## src/rtl/out_port_fifo.sv

```systemverilog
// Output-port FIFO for the MP-8: buffers processor output bytes and drains them over
// a first-word-fall-through valid/ready handshake, with a sticky overflow flag.
module out_port_fifo #(
    parameter int unsigned DATA_W = 8,
    parameter int unsigned DEPTH  = 4,
    parameter int unsigned ADDR_W = 2
) (
    input  logic              clk,
    input  logic              reset,
    input  logic              OutWrite,
    input  logic [DATA_W-1:0] outToOutside,
    output logic [DATA_W-1:0] out_data,
    output logic              out_valid,
    input  logic              out_ready,
    output logic              full,
    output logic              empty,
    output logic [ADDR_W:0]   count,
    output logic              overflow,
    input  logic              clr_ovf
);

    localparam logic [ADDR_W:0] DepthCnt = (ADDR_W + 1)'(DEPTH);

    logic [DATA_W-1:0] mem_q [DEPTH];
    logic [ADDR_W-1:0] wr_ptr_q, wr_ptr_d;
    logic [ADDR_W-1:0] rd_ptr_q, rd_ptr_d;
    logic [ADDR_W:0]   count_q, count_d;
    logic              overflow_q, overflow_d;
    logic              push, pop, drop;

    assign full      = (count_q == DepthCnt);
    assign empty     = (count_q == '0);
    assign count     = count_q;
    assign overflow  = overflow_q;
    assign out_valid = !empty;
    assign out_data  = empty ? '0 : mem_q[rd_ptr_q];

    // A pop frees the head slot in the same cycle, so a full FIFO can still accept a write.
    assign pop  = out_valid && out_ready;
    assign push = OutWrite && (!full || pop);
    assign drop = OutWrite && full && !pop;

    always_comb begin
        wr_ptr_d   = push ? wr_ptr_q + 1'b1 : wr_ptr_q;
        rd_ptr_d   = pop ? rd_ptr_q + 1'b1 : rd_ptr_q;
        count_d    = count_q;
        overflow_d = overflow_q;
        if (push && !pop) begin
            count_d = count_q + 1'b1;
        end else if (pop && !push) begin
            count_d = count_q - 1'b1;
        end
        if (drop) begin
            overflow_d = 1'b1;
        end else if (clr_ovf) begin
            overflow_d = 1'b0;
        end
    end

    always_ff @(posedge clk) begin
        if (reset) begin
            wr_ptr_q   <= '0;
            rd_ptr_q   <= '0;
            count_q    <= '0;
            overflow_q <= 1'b0;
        end else begin
            wr_ptr_q   <= wr_ptr_d;
            rd_ptr_q   <= rd_ptr_d;
            count_q    <= count_d;
            overflow_q <= overflow_d;
        end
    end

    // Storage needs no reset: out_data is forced to zero whenever the FIFO is empty.
    always_ff @(posedge clk) begin
        if (!reset && push) begin
            mem_q[wr_ptr_q] <= outToOutside;
        end
    end

endmodule

```

## config.mk

```make
export PLATFORM = ihp-sg13g2
export DESIGN_NAME = out_port_fifo
export DESIGN_NICKNAME = d
export VERILOG_FILES = /design/src/rtl/out_port_fifo.sv
export SDC_FILE = /design/constraint.sdc
export NUM_CORES = 1
export LEC_CHECK = 0
export ABC_AREA = 1
export BUFFER_PORTS_ARGS = -buffer_cell sg13g2_buf_2
export CAP_MARGIN = 0
export CORE_MARGIN = 24
export CORE_UTILIZATION = 51
export DETAILED_ROUTE_END_ITERATION = 12
export HOLD_SLACK_MARGIN = 0.03
export PLACE_DENSITY = 0.79
export SYNTH_ARGS = -nofsm -noshare
export SYNTH_HDL_FRONTEND = slang
export SYNTH_SLANG_ARGS = --single-unit
```

## constraint.sdc

```tcl
create_clock -name clk -period 0.99 [get_ports clk]
set_input_delay 0.1485 -clock clk [delete_from_list [all_inputs] [get_ports clk]]
set_output_delay 0.1485 -clock clk [all_outputs]
set_load 0.03 [all_outputs]
```

## ihp-sg13g2_excerpts/config.mk

```make
# Excerpt of ihp-sg13g2/config.mk
# The design's config.mk overrides what is set with ?=.
export DONT_USE_CELLS += \
sg13g2_lgcp_1 \
sg13g2_sighold \
sg13g2_slgcp_1 \
sg13g2_dfrbp_2
export IO_PLACER_V ?= Metal2
export IO_PLACER_H ?= Metal3
export CORE_MARGIN ?= 17.5
export PLACE_DENSITY ?= 0.65
export MIN_ROUTING_LAYER    ?= Metal2
export MAX_ROUTING_LAYER    ?= Metal5
```

## ihp-sg13g2_excerpts/tech.lef

```lef
# Excerpt of ihp-sg13g2/lef/sg13g2_tech.lef
LAYER Metal2
  TYPE ROUTING ;
  DIRECTION VERTICAL ;
  PITCH 0.48 ;
  WIDTH 0.20 ;
END Metal2
LAYER Metal3
  TYPE ROUTING ;
  DIRECTION HORIZONTAL ;
  PITCH 0.42 ;
  WIDTH 0.20 ;
END Metal3
LAYER Metal4
  TYPE ROUTING ;
  DIRECTION VERTICAL ;
  PITCH 0.48 ;
  WIDTH 0.20 ;
END Metal4
LAYER Metal5
  TYPE ROUTING ;
  DIRECTION HORIZONTAL ;
  PITCH 0.42 ;
  WIDTH 0.20 ;
END Metal5
# Excerpt of ihp-sg13g2/lef/sg13g2_stdcell.lef
SITE CoreSite
  CLASS CORE ;
  SIZE 0.48 BY 3.78 ;
END CoreSite
```

## ihp-sg13g2_excerpts/setRC.tcl

```tcl
# Excerpt of ihp-sg13g2/setRC.tcl
# kohm/um and pF/um, for estimates until the routed wires are extracted.
set_layer_rc -layer Metal2 -resistance 2.53519E-03 -capacitance 1.69121E-04
set_layer_rc -layer Metal3 -resistance 1.54329E-03 -capacitance 1.82832E-04
set_layer_rc -layer Metal4 -resistance 6.31424E-04 -capacitance 1.66454E-04
set_layer_rc -layer Metal5 -resistance 6.84051E-04 -capacitance 8.57431E-05
set_wire_rc -signal -resistance 2.07259E-03 -capacitance 1.73072E-04
set_wire_rc -clock -resistance 2.48603E-03 -capacitance 1.44812E-04
```

## ihp-sg13g2_excerpts/cells.lib

```liberty
/* Excerpt of the cell library that the flow read, with its values unchanged. Cells: for some kinds
   of gate, the type with the most instances after synthesis (run 1). Some cells of the worst setup
   path after synthesis (run 1) are included. Delay tables are given for some arcs of that path.
   Other cells, attributes and tables are omitted. */
/* ihp-sg13g2/lib/sg13g2_stdcell_typ_1p20V_25C.lib */
library (sg13g2_stdcell_typ_1p20V_25C) {
  delay_model : table_lookup;
  capacitive_load_unit (1,pf);
  leakage_power_unit : "1pW";
  time_unit : "1ns";
  voltage_unit : "1V";
  input_threshold_pct_fall : 50;
  input_threshold_pct_rise : 50;
  nom_temperature : 25;
  nom_voltage : 1.2;
  output_threshold_pct_fall : 50;
  output_threshold_pct_rise : 50;
  slew_lower_threshold_pct_fall : 20;
  slew_lower_threshold_pct_rise : 20;
  slew_upper_threshold_pct_fall : 80;
  slew_upper_threshold_pct_rise : 80;
  operating_conditions (sg13g2_stdcell_typ_1p20V_25C) {
    process : 1;
    temperature : 25;
    voltage : 1.2;
  }
  lu_table_template (TIMING_DELAY_7x7ds1) {
    variable_1 : input_net_transition;
    variable_2 : total_output_net_capacitance;
  }
  cell (sg13g2_dfrbpq_1) {
    area : 48.9888;
    cell_leakage_power : 510.516;
    pin (Q) {
      direction : "output";
      function : "IQ";
      max_capacitance : 0.3;
    }
    pin (CLK) {
      direction : "input";
      capacitance : 0.00276968;
    }
    pin (D) {
      direction : "input";
      capacitance : 0.00141962;
    }
    pin (RESET_B) {
      direction : "input";
      capacitance : 0.00508666;
    }
    ff (IQ,IQN) {
      clear : "RESET_B'";
      clocked_on : "CLK";
      next_state : "D";
    }
  }
  cell (sg13g2_inv_1) {
    area : 5.4432;
    cell_leakage_power : 63.0032;
    pin (Y) {
      direction : "output";
      function : "!(A)";
      max_capacitance : 0.3;
    }
    pin (A) {
      direction : "input";
      capacitance : 0.00286745;
    }
  }
  cell (sg13g2_nand2_1) {
    area : 7.2576;
    cell_leakage_power : 81.2456;
    pin (Y) {
      direction : "output";
      function : "!(A*B)";
      max_capacitance : 0.3;
    }
    pin (A) {
      direction : "input";
      capacitance : 0.00288593;
    }
    pin (B) {
      direction : "input";
      capacitance : 0.00297812;
    }
  }
  cell (sg13g2_nand2_2) {
    area : 10.8864;
    pin (Y) {
      direction : "output";
      function : "!(A*B)";
      max_capacitance : 0.6;
      timing () {
        related_pin : "A";
        timing_sense : negative_unate;
        timing_type : combinational;
        cell_fall (TIMING_DELAY_7x7ds1) {
          index_1 ("0.0186, 0.0966, 0.174, 0.3294, 0.6408, 1.263, 2.5074");
          index_2 ("0.001, 0.0468, 0.078, 0.1296, 0.216, 0.36, 0.6");
          values ( \
            "0.027759, 0.128487, 0.194985, 0.3049, 0.488909, 0.795165, 1.30555", \
            "0.0486642, 0.169885, 0.237191, 0.347275, 0.531201, 0.837848, 1.34838", \
            "0.0604594, 0.205843, 0.277278, 0.388975, 0.572965, 0.879277, 1.39052", \
            "0.0763355, 0.262417, 0.345925, 0.467489, 0.655471, 0.962134, 1.4726", \
            "0.099341, 0.346731, 0.452737, 0.598365, 0.809961, 1.12933, 1.64114", \
            "0.131764, 0.467953, 0.607116, 0.796369, 1.05556, 1.42464, 1.97195", \
            "0.178595, 0.631576, 0.82412, 1.07624, 1.41814, 1.88283, 2.53313" \
          );
        }
      }
    }
    pin (A) {
      direction : "input";
      capacitance : 0.00559162;
    }
    pin (B) {
      direction : "input";
      capacitance : 0.00571313;
    }
  }
  cell (sg13g2_nor2_2) {
    area : 10.8864;
    pin (Y) {
      direction : "output";
      function : "!(A+B)";
      max_capacitance : 0.3;
      timing () {
        related_pin : "A";
        timing_sense : negative_unate;
        timing_type : combinational;
        cell_fall (TIMING_DELAY_7x7ds1) {
          index_1 ("0.0186, 0.0966, 0.174, 0.3294, 0.6408, 1.263, 2.5074");
          index_2 ("0.001, 0.0234, 0.039, 0.0648, 0.108, 0.18, 0.3");
          values ( \
            "0.0236448, 0.0508169, 0.0683908, 0.097183, 0.145152, 0.224997, 0.357875", \
            "0.0488899, 0.091966, 0.11369, 0.145627, 0.195128, 0.275196, 0.407952", \
            "0.0630889, 0.119788, 0.147083, 0.184969, 0.24015, 0.323685, 0.457255", \
            "0.0821447, 0.160538, 0.196736, 0.246165, 0.313683, 0.409898, 0.552432", \
            "0.107761, 0.21851, 0.269656, 0.336558, 0.427792, 0.549322, 0.718819", \
            "0.140389, 0.295625, 0.369342, 0.466302, 0.592059, 0.759088, 0.979223", \
            "0.180284, 0.392225, 0.497334, 0.637543, 0.821696, 1.05597, 1.36156" \
          );
        }
      }
    }
    pin (A) {
      direction : "input";
      capacitance : 0.00580332;
    }
    pin (B) {
      direction : "input";
      capacitance : 0.00560432;
    }
  }
  cell (sg13g2_o21ai_1) {
    area : 9.072;
    cell_leakage_power : 126.64;
    pin (Y) {
      direction : "output";
      function : "!((A1+A2)*B1)";
      max_capacitance : 0.3;
    }
    pin (A1) {
      direction : "input";
      capacitance : 0.00337155;
    }
    pin (A2) {
      direction : "input";
      capacitance : 0.0033406;
    }
    pin (B1) {
      direction : "input";
      capacitance : 0.00320963;
    }
  }
}
```

Use of the excerpt's cells after synthesis (run 1) --
Cells by type:
- dfrbpq_1 | count 42, area 2057.5 um^2
- o21ai_1 | count 42, area 381.0 um^2
- nand2_1 | count 40, area 290.3 um^2
- inv_1 | count 27, area 147.0 um^2
- nand2_2 | count 4, area 43.5 um^2
- nor2_2 | count 3, area 32.7 um^2
- types not in the excerpt (13) | count 79, area 785.6 um^2
- total | count 237, area 3737.7 um^2

Slew, load and delay along the worst setup path after synthesis (run 1) --
OpenSTA, ideal clock, no wires.
Launch: path kind register to register, launch clock arrival 0.0000 ns
Arc by arc:
- dfrbpq_1 | arc CLK->Q, edge in and out rise->rise, input transition 0.0000 ns, fanout 6, load capacitance 0.0469 pF, arc delay 0.2778 ns
- nor2_2 | arc A->Y, edge in and out rise->fall, input transition 0.1974 ns, fanout 4, load capacitance 0.0143 pF, arc delay 0.1015 ns
- nand3_1 | arc A->Y, edge in and out fall->rise, input transition 0.0678 ns, fanout 2, load capacitance 0.0088 pF, arc delay 0.0670 ns
- nand2_2 | arc A->Y, edge in and out rise->fall, input transition 0.0711 ns, fanout 5, load capacitance 0.0225 pF, arc delay 0.0955 ns
- nor2_2 | arc B->Y, edge in and out fall->rise, input transition 0.0842 ns, fanout 2, load capacitance 0.0058 pF, arc delay 0.0655 ns
- nand3_1 | arc A->Y, edge in and out rise->fall, input transition 0.0538 ns, fanout 1, load capacitance 0.0084 pF, arc delay 0.1023 ns
- buf_8 | arc A->X, edge in and out fall->fall, input transition 0.0973 ns, fanout 8, load capacitance 0.0283 pF, arc delay 0.1102 ns
- buf_8 | arc A->X, edge in and out fall->fall, input transition 0.0287 ns, fanout 10, load capacitance 0.0312 pF, arc delay 0.0785 ns
- o21ai_1 | arc A2->Y, edge in and out fall->rise, input transition 0.0275 ns, fanout 1, load capacitance 0.0014 pF, arc delay 0.0648 ns
End of the path: arrival time 0.9631 ns, data required time 0.8635 ns, setup slack -0.0996 ns

==> results.py, run 1 <==
metrics = {
    "routing": {
        "wl_per_cell_um": 23.6,
        "viasPerCell": 5.69,
        "route.metal4.wl_um": 475,
        "wirelength_um": 8250,
        "firstDrtPassIters": 4,
        "postRouteAntennaNets": 0,
        "drcViolationCount": 0,
        "wl_metal3_um": 3290,
        "drt-metal2-wl_um": 4480,
        "via_count": 1992,
        "drtIter0Drc": 121,
    },
    "grt": {
        "grt_overflow": 0,
        "grt_use_metal2_pct": 14.1,
        "gr-usage-metal4_pct": 0,
        "grt_pass1_vias": 1735,
        "grt_pass1_wl_um": 10900,
        "grtUsageTotal_pct": 5.48,
        "grt_max_degree": 9,
        "gr-usage-metal3_pct": 8.50,
        "antenna_found_initial": 0,
        "grt.busiest_layer": "Metal2",
    },
    "setup_path": {
        "critical_path_class": "flop to flop",
        "cp-end-kind": "flop",
        "r2r_end": "count[2]$_SDFFE_PP0P_",
        "ff2ff_setup_slack_ns": -0.10,
        "cp_max_fo": 4,
        "reg2reg_from": "count[1]$_SDFFE_PP0P_",
        "worstRegToRegCells": 8,
        "required_ns": 1.11,
        "worstSetupStartpointType": "flop",
        "cp.arrival_ns": 1.21,
    },
    "place": {
        "pre_cts_ws_ns": -0.0137,
        "dp.cells": 315,
        "gp_congestion": 0.498,
        "hpwl_um": 4940,
        "place.port_buffers": 27,
    },
    "floorplanning": {
        "die_area_um2": 17900,
        "die_y_um": 134,
        "die_w_um": 134,
        "fp-row-count": 21,
        "start_util_pct": 55.1,
        "pin_count": 28,
        "num_tap_cells": 0,
        "core_area_um2": 6780,
    },
    "yosys": {
        "netlist_instances": 237,
        "ys_types": 19,
        "syn_avg_cell_area_um2": 15.8,
        "synth_top_area_cell": "dfrbpq_1",
        "yosysTopAreaCellShare_pct": 55.0,
        "yosysSeqAreaShare_pct": 55.0,
        "yosys_warnings": 1,
        "synth-seq-cells": 42,
        "synth_area_um2": 3740,
        "synthTopCellsByArea": "dfrbpq_1 (55%), o21ai_1 (10%), nand2_1 (7.8%)",
    },
    "pwr": {
        "vdd_drop_max_v": 0.00872,
        "power.density_nw_per_um2": 948,
        "leakage_nw": 141,
    },
    "worst_hold_path": {
        "hold_start": "clr_ovf",
        "hold_depth": 3,
        "min_to": "overflow$_SDFFE_PP0P_",
        "hold_class": "input pin to flop",
    },
    "clocking": {
        "insertion_delay_ns": 0.22,
        "cts-root-buf": "buf_4",
        "numCtsBuffers": 9,
        "cts.htree.levels": 3,
        "clock_tree.buffer_depth": 2,
        "cts.sinks": 42,
        "clkTransAtPathRegs_ns": 0.05,
        "cts_hold_buf": 0,
        "cts_tree": "built",
    },
    "final_layout": {
        "most-common-layout-cells": "o21ai_1 (42), tiehi (42), dfrbpq_1 (37)",
        "fin_cells": 350,
        "drive_gt1_share_pct": 33.1,
        "fin_util_pct": 78.2,
        "syn_to_final_growth_pct": 41.9,
        "antennaDiodeCount": 0,
        "nNetsFinal": 358,
    },
    "sta": {
        "layout_min_cycle_time_ns": 1.09,
        "period_share_pct": 110,
        "setup_slack_ns": -0.100,
        "fmax_ghz": 0.917,
        "worst_pin_slew_ns": 0.211,
        "rsz0062_at_grt": "yes",
        "setup_tns_ns": -0.978,
        "slew_headroom_pct": 91.6,
        "fin_skew_ns": 0.00317,
        "slew_violations": 0,
        "hold_viol": 0,
        "setup_viol": 23,
        "drv_fanout": 0,
    },
    "status": {
        "violations": "negative setup slack",
        "status": "finished with violations",
    },
    "run": {
        "drv_cap": 0,
    },
}
-- worst max-delay path by stage --
stage / start / to / cells after the start
after floorplan: count[1]$_SDFFE_PP0P_ / mem_q[1][0]$_DFFE_PP_ / 8
after global placement: count[1]$_SDFFE_PP0P_ / mem_q[0][2]$_DFFE_PP_ / 8
after detailed placement: count[1]$_SDFFE_PP0P_ / mem_q[0][0]$_DFFE_PP_ / 8
after CTS: flop / out_data[0] / 6
after global routing: count[1]$_SDFFE_PP0P_ / mem_q[0][1]$_DFFE_PP_ / 8
final: count[1]$_SDFFE_PP0P_ / count[2]$_SDFFE_PP0P_ / 8
-- worst max-delay path, stage by stage (launching register included) --
cell      delay (ns)
dfrbpq_2        0.19
nor2_2          0.09
nand2_2         0.09
buf_2           0.10
nand2_2         0.06
nand4_1         0.21
nand2_1         0.09
nand2_1         0.07
nor2b_1         0.08
-- logic make-up (layout without fill, tap and decap cells) --
logic type | count (synthesis) | in the layout | share of synthesized area [%]
buffers and inverters | 37 | 109 | 8.30
and+or+nand+nor | 95 | 95 | 21.4
AOI/OAI and AO/OA | 62 | 62 | 15.0
DFF | 42 | 42 | 55.0
other | 1 | 42 | 0.194
-- power by group --
part	total, mW	internal [mW]	switching [mW]
logic	1.31	0.650	0.660
clock network	0.766	0.364	0.403
registers	2.95	2.80	0.153
-- layout make-up --
class / count / area, µm²
Multi-Input combinational cell: 157 / 1540
Fill cell: 253 / 1480
Tie cell: 42 / 305
Clock inverter: 6 / 32.7
Sequential cell: 42 / 2070
Clock buffer: 10 / 138
Inverter: 27 / 183
Timing Repair Buffer: 66 / 1030
-- sequential cells by signal (all words and copies together) (netlist names), named ones only --
| signal | cells |
|---|---|
| count | 3 |
| overflow | 1 |
| rd_ptr_q | 2 |
| mem_q | 32 |
| wr_ptr_q | 2 |
-- stage by stage --
stage / power (mW) / area (µm²) / hold WS, ns
after detailed placement: 3.81 / 4360 / 0.280
after CTS: 4.77 / 4830 / 0.122
after global placement: 3.78 / 4360 / 0.276
after global routing: 5.23 / 5300 / 0.122
after floorplan: 3.53 / 4120 / 0.201
final: 5.03 / 5300 / 0.134
-- Yosys cell counts, drive strengths merged --
library cell  count
a21oi            20
buf              10
dfrbpq           42
inv              27
nand2            44
nand2b           18
nand3            13
nand4             1
nor2              9
nor2b             3
nor3              7
o21ai            42
tiehi             1
-- routing by layer --
metal	vias up	share of wire, %
Metal1	986	-
Metal2	923	54
Metal3	83	40
Metal4	0	5.8
Metal5	-	0
-- timing repair --
item,CTS,global route
setup buffers,8,11
pin swaps,12,17
resized for setup,41,53
endpoints found under the setup margin,22,49
(Power assumes the default switching activity.)
==> inputs of run 2 (changes only) <==
==> constraint.sdc (replaced) <==
create_clock -name clk -period 0.99 [get_ports clk]
set_input_delay 0 -clock clk [delete_from_list [all_inputs] [get_ports clk]]
set_output_delay 0 -clock clk [all_outputs]
set_load 0.03 [all_outputs]
==> results.py, run 2 (synthesis gave the netlist of run 1 again) <==
metrics = {
    "routing": {
        "firstDrtPassIters": 4,
        "postRouteAntennaNets": 0,
        "via_count": 1769,
        "drcViolationCount": 0,
        "wl_per_cell_um": 19.6,
        "drtIter0Drc": 104,
        "wirelength_um": 6850,
        "drt-metal2-wl_um": 4210,
        "viasPerCell": 5.07,
        "wl_metal3_um": 2510,
        "route.metal4.wl_um": 129,
    },
    "final_layout": {
        "drive_gt1_share_pct": 26.6,
        "top_register": "mem_q",
        "ff_latch_area_um2": 2070,
        "nNetsFinal": 358,
        "antennaDiodeCount": 0,
        "largest_register_ffs": 32,
        "syn_to_final_growth_pct": 32.9,
        "most-common-layout-cells": "o21ai_1 (42), tiehi (42), dfrbpq_1 (37)",
        "fillers": 317,
        "multi_input_area_um2": 1460,
    },
    "clocking": {
        "cts.sinks": 42,
        "cts-root-buf": "buf_4",
        "cts_tree": "built",
        "clock_tree.buffer_depth": 2,
        "numCtsBuffers": 9,
        "clkTransAtPathRegs_ns": 0.05,
        "cts.htree.levels": 3,
        "insertion_delay_ns": 0.23,
    },
    "grt": {
        "grt_max_degree": 9,
        "antenna_found_initial": 0,
        "grt_overflow": 0,
        "grt_pass1_vias": 1722,
        "grt_pass1_wl_um": 10600,
        "grtUsageTotal_pct": 5.43,
    },
    "run": {
        "drv_cap": 0,
    },
    "setup_path": {
        "slowest_delay_ns": 0.19,
        "cp.arrival_ns": 1.10,
        "critical_path_class": "flop to flop",
        "crit_start": "count[0]$_SDFFE_PP0P_",
        "reg2reg_from": "count[0]$_SDFFE_PP0P_",
        "cp_max_fo": 8,
        "cp-end-kind": "flop",
        "worstSetupStartpointType": "flop",
        "required_ns": 1.10,
        "worstPathCellList": "nor2_2 > nand3_1 > nand2_2 > nor2_2 > nand3_1 > buf_4 > nand2_1 > o21ai_1",
        "ff2ff_setup_slack_ns": -0.002,
        "crit_path_top_delay_cell": "dfrbpq_2",
    },
    "floorplanning": {
        "start_util_pct": 55.1,
        "core_area_um2": 6780,
        "die_w_um": 134,
        "die_area_um2": 17900,
        "die_y_um": 134,
        "fp-row-count": 21,
        "num_tap_cells": 0,
        "pin_count": 28,
    },
    "place": {
        "place.port_buffers": 27,
        "pre_cts_ws_ns": -0.00876,
        "hpwl_um": 4990,
        "gp_congestion": 0.468,
    },
    "sta": {
        "fmax_ghz": 1.01,
        "setup_viol": 1,
        "drv_fanout": 0,
        "period_share_pct": 100,
        "layout_min_cycle_time_ns": 0.992,
        "rsz0062_at_grt": "yes",
        "fin_skew_ns": 0.00475,
        "worst_pin_slew_ns": 0.200,
        "setup_slack_ns": -0.00197,
        "slew_violations": 0,
        "slew_headroom_pct": 92.0,
        "hold_ws_ns": 0.293,
        "hold_viol": 0,
    },
    "pwr": {
        "power.density_nw_per_um2": 943,
        "leakage_nw": 145,
        "vdd_drop_max_v": 0.00962,
    },
    "worst_hold_path": {
        "hold_class": "flop to flop",
        "hold_start": "mem_q[0][1]$_DFFE_PP_",
    },
    "status": {
        "status": "finished with violations",
        "violations": "negative setup slack",
    },
}
[run 2: area by class of cell]
class,count,share of cell area [%]
Inverter,27,3.32
Multi-Input combinational cell,157,29.3
Timing Repair Buffer,66,16.3
Tie cell,42,6.14
Clock buffer,9,2.63
Clock inverter,6,0.658
Sequential cell,42,41.6
[run 2: final timing paths]
path                                end  cells past startpoint
hold / removal    mem_q[0][1]$_DFFE_PP_                      2
setup reg to reg  mem_q[1][0]$_DFFE_PP_                      8
hold reg to reg   mem_q[0][1]$_DFFE_PP_                      2
setup / recovery  mem_q[1][0]$_DFFE_PP_                      8
[run 2: critical path: cells and delay by family, from the launching register on]
kind	cells	cell delay, ns
AOI/OAI and AO/OA	1	0.04
buffers and inverters	1	0.14
DFF	1	0.19
and+or+nand+nor	6	0.51
[run 2: layer usage]
| layer | GRT usage, % | vias up | share of wire [%] |
|---|---|---|---|
| Metal1 | - | 979 | - |
| Metal4 | 0 | 0 | 1.9 |
| Metal3 | 7.78 | 24 | 37 |
| Metal5 | 0 | - | 0 |
| Metal2 | 14.8 | 766 | 61 |
[run 2: repair_timing]
action / in CTS / in global routing
endpoints found under the setup margin: 22 / 47
hold buffers: 12 / 0
setup buffers: 2 / 5
gates resized for setup: 12 / 39
endpoints found under the hold margin: 35 / 0
gates cloned: 0 / 0
pin swaps: 5 / 7
[run 2: power breakdown]
group          internal, mW  total [mW]  switching, mW
clock                 0.352       0.733          0.382
combinational         0.465        1.02          0.550
sequential             2.80        2.94          0.139
total                  3.61        4.69           1.07
[run 2: metrics by stage]
step                      total power [mW]  cells  util, %  area (µm²)  TNS (ns)
after floorplan                       3.51    278        -        4080    -0.313
after global placement                3.74    315     63.8        4330         0
after detailed placement              3.78    315     63.8        4330   -0.0159
after CTS                             4.57    344     69.9        4740         0
after global routing                  4.90    349     73.2        4970     -1.52
final                                 4.69    349     73.2        4970  -0.00197
